`src/rtl/lsu_pkg.sv`:
```
// Shared types and default widths for the load/store unit.
package lsu_pkg;
  localparam int LSU_AW     = 8;
  localparam int LSU_DW     = 8;
  localparam int LSU_RW     = 2;
  localparam int LSU_TO_CYC = 15;

  typedef enum logic [1:0] {
    IDLE = 2'd0,
    REQ  = 2'd1,
    WB   = 2'd2
  } lsu_state_t;

  typedef struct packed {
    logic              is_load;
    logic [LSU_AW-1:0] addr;
    logic [LSU_DW-1:0] st_data;
    logic [LSU_RW-1:0] dst_reg;
  } lsu_req_t;
endpackage

```
`src/rtl/lsu_timeout_ctr.sv`:
```
// Counts REQ cycles without ack; expired is high in the cycle that reaches TO_CYC.
module lsu_timeout_ctr #(
  parameter int TO_CYC = 15
) (
  input  logic clk,
  input  logic reset,
  input  logic clr,
  input  logic en,
  output logic expired
);
  localparam int CW = $clog2(TO_CYC + 1);

  logic [CW-1:0] cnt_q, cnt_d;

  always_comb begin
    cnt_d = cnt_q;
    if (clr)     cnt_d = '0;
    else if (en) cnt_d = cnt_q + 1'b1;
  end

  always_ff @(posedge clk or posedge reset) begin
    if (reset) cnt_q <= '0;
    else       cnt_q <= cnt_d;
  end

  // The TO_CYC-th ack-less cycle is the last one mem_req is held.
  assign expired = en && (cnt_q == CW'(TO_CYC - 1));
endmodule

```
`src/rtl/load_store_unit.sv`:
```
// Byte load/store unit driving the data-memory handshake and register write-back.
// Optional REQ timeout is built when LSU_TIMEOUT_EN is defined.
module load_store_unit
  import lsu_pkg::*;
#(
  parameter int AW     = LSU_AW,
  parameter int DW     = LSU_DW,
  parameter int RW     = LSU_RW,
  parameter int TO_CYC = LSU_TO_CYC
) (
  input  logic          clk,
  input  logic          reset,
  input  logic          start,
  input  logic          is_load,
  input  logic [AW-1:0] addr,
  input  logic [DW-1:0] st_data,
  input  logic [RW-1:0] dst_reg,
  output logic          mem_req,
  output logic          mem_we,
  output logic [AW-1:0] mem_addr,
  output logic [DW-1:0] mem_wdata,
  input  logic [DW-1:0] mem_rdata,
  input  logic          mem_ack,
  output logic          wb_en,
  output logic [RW-1:0] wb_addr,
  output logic [DW-1:0] wb_data,
  output logic          busy,
  output logic          done,
  output logic          err
);
  lsu_state_t    state_q, state_d;
  lsu_req_t      req_q, req_d;
  logic [DW-1:0] rdata_q, rdata_d;
  logic          done_q, done_d;
  logic          err_q, err_d;
  logic          accept;
  logic          to_expired;

  // WB always retires in its single cycle, so a start there is taken as if IDLE;
  // this lets the core issue in the done cycle of a load as well as a store.
  assign accept = start && ((state_q == IDLE) || (state_q == WB));

`ifdef LSU_TIMEOUT_EN
  lsu_timeout_ctr #(.TO_CYC(TO_CYC)) u_to (
    .clk     (clk),
    .reset   (reset),
    .clr     (accept),
    .en      ((state_q == REQ) && !mem_ack),
    .expired (to_expired)
  );
`else
  // Never true for a valid TO_CYC: REQ waits for ack indefinitely.
  assign to_expired = (TO_CYC < 0);
`endif

  always_ff @(posedge clk or posedge reset) begin
    if (reset) state_q <= IDLE;
    else       state_q <= state_d;
  end

  always_comb begin
    state_d = state_q;
    case (state_q)
      IDLE:    if (start) state_d = REQ;
      REQ: begin
        if (mem_ack)         state_d = req_q.is_load ? WB : IDLE;
        else if (to_expired) state_d = IDLE;
      end
      WB:      state_d = start ? REQ : IDLE;
      default: state_d = IDLE;
    endcase
  end

  always_comb begin
    req_d   = req_q;
    rdata_d = rdata_q;
    if (accept) begin
      req_d.is_load = is_load;
      req_d.addr    = addr;
      req_d.st_data = st_data;
      req_d.dst_reg = dst_reg;
    end
    if ((state_q == REQ) && mem_ack && req_q.is_load) rdata_d = mem_rdata;
    done_d = (state_q == REQ) && ((mem_ack && !req_q.is_load) || (!mem_ack && to_expired));
    // An ack outside REQ carries no transaction; a timeout also reports here.
    err_d  = (mem_ack && (state_q != REQ)) || ((state_q == REQ) && !mem_ack && to_expired);
  end

  always_ff @(posedge clk or posedge reset) begin
    if (reset) begin
      req_q   <= '0;
      rdata_q <= '0;
      done_q  <= 1'b0;
      err_q   <= 1'b0;
    end else begin
      req_q   <= req_d;
      rdata_q <= rdata_d;
      done_q  <= done_d;
      err_q   <= err_d;
    end
  end

  always_comb begin
    mem_req   = (state_q == REQ);
    mem_we    = (state_q == REQ) && !req_q.is_load;
    mem_addr  = req_q.addr;
    mem_wdata = req_q.st_data;
    wb_en     = (state_q == WB);
    wb_addr   = (state_q == WB) ? req_q.dst_reg : '0;
    wb_data   = (state_q == WB) ? rdata_q : '0;
    busy      = (state_q != IDLE);
    done      = done_q || (state_q == WB);
    err       = err_q;
  end
endmodule

```
`config.mk`:
```
export PLATFORM = asap7
export DESIGN_NAME = load_store_unit
export DESIGN_NICKNAME = d
export VERILOG_FILES = /design/src/rtl/lsu_pkg.sv /design/src/rtl/lsu_timeout_ctr.sv /design/src/rtl/load_store_unit.sv
export SDC_FILE = /design/constraint.sdc
export NUM_CORES = 1
export LEC_CHECK = 0
export ABC_AREA = 1
export BUFFER_PORTS_ARGS = -buffer_cell BUFx3_ASAP7_75t_R
export CAP_MARGIN = 20
export CORE_MARGIN = 2
export CORE_UTILIZATION = 52
export CORNER = BC
export DETAILED_ROUTE_END_ITERATION = 8
export GPL_ROUTABILITY_DRIVEN = 0
export PLACE_DENSITY_LB_ADDON = 0.08
export SLEW_MARGIN = 20
export SYNTH_ARGS = -nofsm -noshare
export SYNTH_HDL_FRONTEND = slang
export SYNTH_SLANG_ARGS = --single-unit
```
`constraint.sdc`:
```
# times in ps, capacitances in fF
create_clock -name clk -period 150 [get_ports clk]
set_input_delay 7.5 -clock clk [delete_from_list [all_inputs] [get_ports clk]]
set_output_delay 7.5 -clock clk [all_outputs]
set_load 0.5 [all_outputs]
```
# [After elaboration in Yosys (flattened, before gate mapping)]
# Index checks and enable logic that the tools add are counted.
[classes] div=0 bitwise=0 shifts=0 n_eq_ne=5 n_mul=0 n_reduce_logical=13 muxes=7 order_cmp=0 n_addsub=0
[op_table] op="2-bit two-way mux" n=4
[op_table] op="8-bit two-way mux" n=1
[op_table] op="1-bit logical AND" n=7
[op_table] op="2-bit one-hot mux with 3 select lines" n=1
[op_table] op="2-bit by 1-bit inequality test with 1-bit output (second input constant)" n=2
[op_table] op="2-bit by 1-bit == test with 1-bit output (second input constant)" n=1
[op_table] op="2-bit == test (second input constant)" n=1
[op_table] op="2-bit logical NOT" n=1
[op_table] op="1-bit logical OR" n=2
[op_table] op="2-bit inequality test (second input constant)" n=1
[op_table] op="2-bit AND reduction" n=1
[op_table] op="2-bit nonzero test" n=1
[op_table] op="1-bit logical NOT" n=1
[op_table] op="1-bit two-way mux" n=1
[totals] mem_count=0 in_bits=31 ram_bits=0 latchBits=0 wordCells=33 mem_bits_ro=0 register_bits=31

# [Logic depth before layout (Yosys ltp)]
# Gate-level depths: netlist of run 1.
[logic_depth] depth_word=3 depth_mapped=5 ltp_nobuf=4

# [Least setup slack after synthesis of run 1]
# No wires, ideal clock.
[synth_timing] kind="register -> register" start="register state_q[0]" end="register rdata_q[0]" path_stages_with_launch=6 setup_time_ps=15.0 synth_period_minus_slack_ps=139.3 required_ps=135.0 path_slack_ps=10.7 t_arrival_ps=124.4 path_buffers=1 cell_sequence="DFFASRHQNx1 -> INVx3 -> NAND2x2 -> BUFx6f -> OAI21x1 -> NAND2x2"
[synth_between] elab_chain_cells=3
[synth_lines] item="from (decl)" line="load_store_unit.sv:31" source="lsu_state_t state_q, state_d;"
[synth_lines] item="from (signal assigned)" line="load_store_unit.sv:58" source="else state_q <= state_d;"
[synth_lines] item="2-bit by 1-bit == test with 1-bit output" line="load_store_unit.sv:83" source="if ((state_q == REQ) && mem_ack && req_q.is_load) rdata_d = mem_rdata;"
[synth_lines] item="1-bit logical AND (2 in series)" line="load_store_unit.sv:83"
[synth_lines] item="to (signal assigned)" line="load_store_unit.sv:97" source="rdata_q <= rdata_d;"
[synth_lines] item="to (decl)" line="load_store_unit.sv:33" source="logic [DW-1:0] rdata_q, rdata_d;"
# Every way passes these cells.
# A chain may end at the register's enable or synchronous reset.

# [Final worst setup path of run 1]
[layout_timing] start="register state_q[0]" end="output wb_data[4]"
[layout_between] elab_chain_cells=2
[layout_lines] item="2-bit == test" line="load_store_unit.sv:110" source="wb_data = (state_q == WB) ? rdata_q : '0;"
[layout_lines] item="8-bit two-way mux" line="load_store_unit.sv:110"
[layout_lines] item="to (decl)" line="load_store_unit.sv:26" source="output logic [DW-1:0] wb_data,"
# Every way passes these cells.

==> summary.txt, run 1 <==
Pwr
  – Reg power frac: 35.9%
  – PwrDens: 31600 nW/um^2
  – Internal power: 772 uW
  – NetSw: 405 uW
  – Worst VDD drop: 0.00804 V
  – Leak pwr: 0.0195 uW
  – Combinational share of power: 46.3%
  – Total power: 1180 uW
  – Sw Ratio: 34.4%
  – Clock Power Share: 17.8%

Synth
  – Post-synthesis sequential area ratio: 47.7%
  – Top_reg_cell synth: DFFASRHQNx1
  – Share of the synthesized area in the top cell type: 47.7%
  – Commonest cells in the netlist: DFFASRHQNx1 (31), AND3x1 (29), INVx1 (29), AO21x1 (19), BUFx2 (19)
  – Synth warn: 1
  – Most used standard cell by instance count after synthesis: DFFASRHQNx1
  – #FFs+latches synth: 31
  – Post-Synthesis Mean Instance Area: 0.141 um^2
  – Unique cell type count in the Yosys netlist: 18
  – Synth top area cells: DFFASRHQNx1 (48%), AND3x1 (10%), AO21x1 (6.7%)
  – Synth async-reset ratio: 100%
  – Biggest area consumer among synthesized cells: DFFASRHQNx1
  – Post-Syn Area: 24.6 um^2
  – Post-Synthesis Cells: 175

Timing
  – Fmax: 6330 MHz
  – Worst slew pin tran: 83.2 ps
  – Final setup violation count: 15
  – Min Clock Period, post-route: 158 ps
  – Final worst setup slack: -8.03 ps
  – Final-report hold violation count: 3
  – RSZ-0062 raised after global routing: yes
  – Tcrit/Tclk final: 105%
  – Slew HR: 74.0%
  – Final clock skew: 3.11 ps
  – Max-slew violations: 0
  – Hold slack: -1.24 ps
  – TNS Setup: -81.9 ps

Worst setup path
  – Cell breakdown of the critical path: BUFx6f > BUFx12f > AND3x1 > BUFx3
  – Worst path max stage delay: 48 ps
  – CP delay by family, top: flip-flops
  – CP Data Arrival Time: 151 ps
  – Worst path slowest cell: DFFASRHQNx1
  – Worst Path Buf+Inv: 3
  – Max Fanout on Critical Path: 8
  – Worst Path Required: 143 ps
  – Worst Setup End Kind: output pin
  – Kind of critical path: flop to output pin
  – Setup crit start kind: flop

Route
  – Iteration-0 DRC Markers: 58
  – Wire per inst: 1.71 um
  – DRT Pass-1 Iters: 3
  – Post-route DRC: 0
  – Via Count: 1985
  – Final WL: 631 um
  – DR vias/cell: 5.39
  – Post-route ant nets: 0

Clocking
  – CTS root buffer: BUFx2
  – Clock Pin Slew Worst Setup and Hold Paths: 21 ps
  – TritonCTS Buffers: 5
  – Clock buffer depth: 2
  – H-tree levels: 2
  – Sink Count: 31
  – Later-pin clock latency in the skew report: 37 ps
  – CTS tree: built

Final layout
  – Area grow syn2layout: 51.4%
  – Fillers: 194
  – Final net count: 350
  – Multi-input gate area: 9.19 um^2
  – Fin area: 37.3 um^2
  – FF/Latch Area: 11.8 um^2
  – Ant. Diodes: 0
  – Fraction of layout cells with a size suffix above 1: 49.4%

Die
  – Chip Width: 10.9 um
  – Area of the die: 118 um^2
  – Core Area: 44.1 um^2
  – Core Rows: 24
  – IO Pins: 63
  – Die height: 10.9 um
  – Starting Density: 55.9%

Global routing
  – Number of global-route vias before repair: 2035
  – All-Layer GR Usage: 6.35%
  – Largest net degree at the start of global routing: 32
  – GRT overflow: 0
  – First-pass GRT wire length: 979 um

Status
  – Failing checks: negative hold slack, negative setup slack
  – Status: complete, but fails checks

Placement
  – Placed cell area: 31.3 um^2
  – Port-buffer cells: 62
  – HPWL Detailed: 422 um

Run
  – Max_cap viols: 0

Hold path
  – Hold crit path type: primary input to asynchronous set/reset pin
worst reg2reg max path, delay by kind of cell, from the launching register on:
kind | cells | stage delay, ps
flip-flops | 1 | 48
buffers and inverters | 3 | 52
AND/OR/NAND/NOR | 3 | 33
registers in the layout, indices dropped and copies added (netlist names):
name / cells
state_q: 2
req_q: 3
err: 1
mem_addr: 8
done_q: 1
rdata_q: 8
mem_wdata: 8
layout by cell type, fill, tap and decap left out, types with 2 or more instances in the layout:
cell and instances:
DFFASRHQNx1 31, BUFx2 61, INVx1 29, NAND2x2 10
BUFx6f 5, OAI21x1 10, NAND3x1 8, NAND2x1 2
INVx3 2, AO21x1 19, NOR2x2 3, NOR2x1 3
BUFx3 71, BUFx4f 2, TIEHIx1 31, AND3x1 29
logic make-up after synthesis:
| kind of cell | Yosys count | synth area share [%] |
|---|---|---|
| AOI/OAI and AO/OA | 29 | 11.5 |
| buffers and inverters | 58 | 15.3 |
| DFF | 31 | 47.7 |
| other | 1 | 0.178 |
| and+or+nand+nor | 56 | 25.3 |
repair_timing:
item | CTS | global route
hold buffers | 46 | 8
cloned | 0 | 1
setup buffers | 8 | 0
setup endpoints to repair | 14 | 22
pin swaps | 4 | 2
hold endpoints to repair | 61 | 8
resized for setup | 7 | 5
final cells by class:
type | count | share of cell area, %
Tap cell | 48 | 3.75
Sequential cell | 31 | 31.5
Timing Repair Buffer | 133 | 30.5
Tie cell | 31 | 3.64
Inverter | 32 | 3.95
Clock buffer | 8 | 1.99
Multi-Input combinational cell | 85 | 24.6
path summary, 6_finish.rpt:
path / startpoint / cells after the start / end / slack, ps
max in group asynchronous: reset / 4 / mem_wdata[1] / 124
worst min-delay path: reset / 4 / mem_addr[2] / -1
min in group clk: addr[4] / 4 / mem_addr[4] / 1
worst max-delay path: state_q[0] / 4 / wb_data[4] / -8
worst max register to register: state_q[0] / 6 / rdata_q[1] / 4
worst min register to register: rdata_q[4] / 3 / rdata_q[4] / 46
through the flow:
step | utilization, % | cells | worst slack (ps) | hold slack, ps
global placement | 71.0 | 298 | 12.8 | 18.6
detailed placement | 71.0 | 298 | 10.4 | 19.2
floorplan | - | 205 | 10.7 | 2.80
global route | 84.6 | 368 | -13.0 | 0.717
finish | 84.6 | 368 | -8.03 | -1.24
CTS | 82.7 | 359 | -7.66 | 0.0460
power by group through the flow:
stage | sequential [uW] | clock [uW] | combinational, uW
detailed placement | 432 | 0 | 464
global placement | 430 | 0 | 461
global route | 427 | 222 | 571
floorplan | 435 | 0 | 367
finish | 422 | 210 | 544
CTS | 422 | 213 | 532
layer usage:
metal  wire (um)  global-route usage [%]
M4            65                    2.92
M2           192                    11.2
M5            41                    3.10
M7             0                       0
M3           330                    13.6
M6             0                       0
(Power assumes the default switching activity.)
==> run 2: changes to the inputs <==
--- a/config.mk
+++ b/config.mk
@@ -12,8 +12,8 @@
 export CORE_UTILIZATION = 52
 export CORNER = BC
 export DETAILED_ROUTE_END_ITERATION = 8
-export GPL_ROUTABILITY_DRIVEN = 0
 export PLACE_DENSITY_LB_ADDON = 0.08
+export SETUP_SLACK_MARGIN = 10.0
 export SLEW_MARGIN = 20
 export SYNTH_ARGS = -nofsm -noshare
 export SYNTH_HDL_FRONTEND = slang
==> run 2 against run 1 <==
  * The flow finishes with violations (negative setup slack)
  * Critical path depth is the same
  * Sequential power barely moved
  * Global-route usage is 0.24 points higher
  * Flip-flop and latch count stayed put
  * Via count increased by 5.3%
  * Clock power hardly changed
  * Register-to-register slack got worse by 2 ps
  * Hold slack gained 2.4 ps
  * Utilization increased by 4.2 points
  * Cell count increased by 1.6%
  * Largest cell class is now non-clock buffers
==> summary.txt, run 2 (synthesis results as in run 1) <==
Clocking
  – Sink Count: 31 (unchanged)
  – Clock Pin Slew Worst Setup and Hold Paths: 22 ps (about the same)
  – H-tree levels: 2 (unchanged)
  – Later-pin clock latency in the skew report: 37 ps (about the same)
  – CTS tree: built
  – CTS root buffer: BUFx2
  – Clock buffer depth: 2 (unchanged)
  – TritonCTS Buffers: 5 (unchanged)

Timing
  – Fmax: 6330 MHz (about the same)
  – Worst slew pin tran: 75.8 ps (-7.33 ps)
  – Final setup violation count: 15 (unchanged)
  – Final-report hold violation count: 0 (-3)
  – Hold slack: 1.21 ps (+2.44 ps)
  – Final worst setup slack: -8.09 ps (-0.0593 ps)
  – RSZ-0062 raised after global routing: yes
  – Max-slew violations: 0 (unchanged)
  – Tcrit/Tclk final: 105% (about the same)
  – Min Clock Period, post-route: 158 ps (+0.0593 ps)
  – TNS Setup: -80.0 ps (+1.89 ps)
  – Final clock skew: 3.06 ps (-0.0582 ps)
  – Slew HR: 76.3% (+2.3 points)

Pwr
  – Worst VDD drop: 0.00751 V (-6.6%)
  – PwrDens: 31500 nW/um^2 (-0.33%)
  – Leak pwr: 0.0213 uW (+9.4%)

Run
  – Max_cap viols: 0 (unchanged)

Worst setup path
  – Reg2Reg Launch Point: state_q[0]
  – CP endpoint: wb_data[4]
  – Worst Setup End Kind: output pin
  – Max Fanout on Critical Path: 8 (unchanged)
  – Crit Reg-Reg Endpoint: rdata_q[1]
  – Kind of critical path: flop to output pin
  – Worst Path Required: 143 ps (about the same)
  – CP Data Arrival Time: 151 ps (about the same)
  – Worst reg2reg setup slack: 1 ps (-2 ps)
  – Setup crit start: state_q[0]
  – R2R depth: 6 (unchanged)
  – Setup crit start kind: flop

Route
  – DR vias/cell: 5.59 (+3.7%)
  – Post-route DRC: 0 (unchanged)
  – Via Count: 2091 (+5.3%)
  – DRT Pass-1 Iters: 3 (unchanged)
  – Wire per inst: 1.74 um (+1.5%)
  – Iteration-0 DRC Markers: 38 (-34%)
  – Final WL: 651 um (+3.2%)
  – Post-route ant nets: 0 (unchanged)

Die
  – Chip Width: 10.9 um (unchanged)
  – Core Area: 44.1 um^2 (unchanged)
  – Area of the die: 118 um^2 (unchanged)
  – Starting Density: 55.9% (unchanged)
  – Die height: 10.9 um (unchanged)
  – Core Rows: 24 (unchanged)
  – IO Pins: 63 (unchanged)

Global routing
  – GRT overflow: 0 (unchanged)
  – All-Layer GR Usage: 6.59% (+0.24 points)
  – Number of global-route vias before repair: 2053 (+0.88%)
  – Largest net degree at the start of global routing: 32 (unchanged)
  – First-pass GRT wire length: 1.01 mm (+2.9%)

Final layout
  – Commonest non-fill, non-tap cell in the layout: BUFx3
  – Area grow syn2layout: 58.9%
  – Commonest cells after routing, fill and taps aside: BUFx3 (74), BUFx2 (59), DFFASRHQNx1 (31), TIEHIx1 (31)
  – Fraction of layout cells with a size suffix above 1: 52.8% (+3.4 points)
  – Final net count: 356 (+1.7%)
  – Ant. Diodes: 0 (unchanged)
  – Final Non-Filler Cells: 374 (+1.6%)

Placement
  – DP Cell Count: 298 (unchanged)
  – HPWL Detailed: 422 um (unchanged)
  – Port-buffer cells: 62 (unchanged)
  – Gp weighted congestion: 0.524

Hold path
  – Hold crit path type: primary input to flop

Status
  – Failing checks: negative setup slack
  – Status: complete, but fails checks
## run 2: stage by stage
step	setup slack, ps	cell area [um^2]	total power, uW	utilization, %
global placement	12.8	31.3	891	71.0
floorplan	10.7	25.9	802	-
global route	-12.2	39.1	1270	88.8
finish	-8.09	39.1	1230	88.8
detailed placement	10.4	31.3	896	71.0
CTS	-7.27	38.2	1210	86.6
## run 2: area by class of cell
type / instances / area (um^2)
fillers: 164 / 4.96
flip-flops and latches: 31 / 11.8
clock buffers: 8 / 0.744
well taps: 48 / 1.40
repair buffers: 139 / 12.2
tie cells: 31 / 1.36
multi-input cells: 85 / 10.2
inverters: 32 / 1.47
## run 2: power by group
group | total (uW) | switching (uW) | internal (uW)
sequential | 422 | 29.7 | 392
combinational | 596 | 297 | 299
clock | 212 | 106 | 106
total | 1230 | 433 | 798
## run 2: critical path, cell delays in order (launching register included)
cell and delay [ps]:
DFFASRHQNx1 48, BUFx6f 19, BUFx12f 14, AND3x1 19, BUFx3 13
## run 2: per-layer routing
metal	track usage, %	wire length [um]
M5	2.45	37
M7	0	0
M2	11.8	197
M3	14.1	341
M4	3.59	76
M6	0	0
## run 2: timing repair
item | CTS | global route
hold buffers | 46 | 6
gates resized for setup | 28 | 2
gates cloned | 2 | 0
setup endpoints to repair | 33 | 45
hold endpoints to repair | 61 | 6
pin swaps | 10 | 8
setup buffers | 11 | 3
## run 2: how the worst min path moves through the flow
stage / startpoint / to / slack (ps) / cells after the start
2_1_floorplan: mem_ack / state_q[0] / 3 / 1
3_3_place_gp: mem_ack / state_q[0] / 19 / 2
3_5_place_dp: mem_ack / state_q[0] / 19 / 2
4_1_cts: st_data[1] / mem_wdata[1] / 0.05 / 4
5_1_grt: st_data[6] / mem_wdata[6] / 0.3 / 4
6_report: addr[4] / mem_addr[4] / 1 / 4
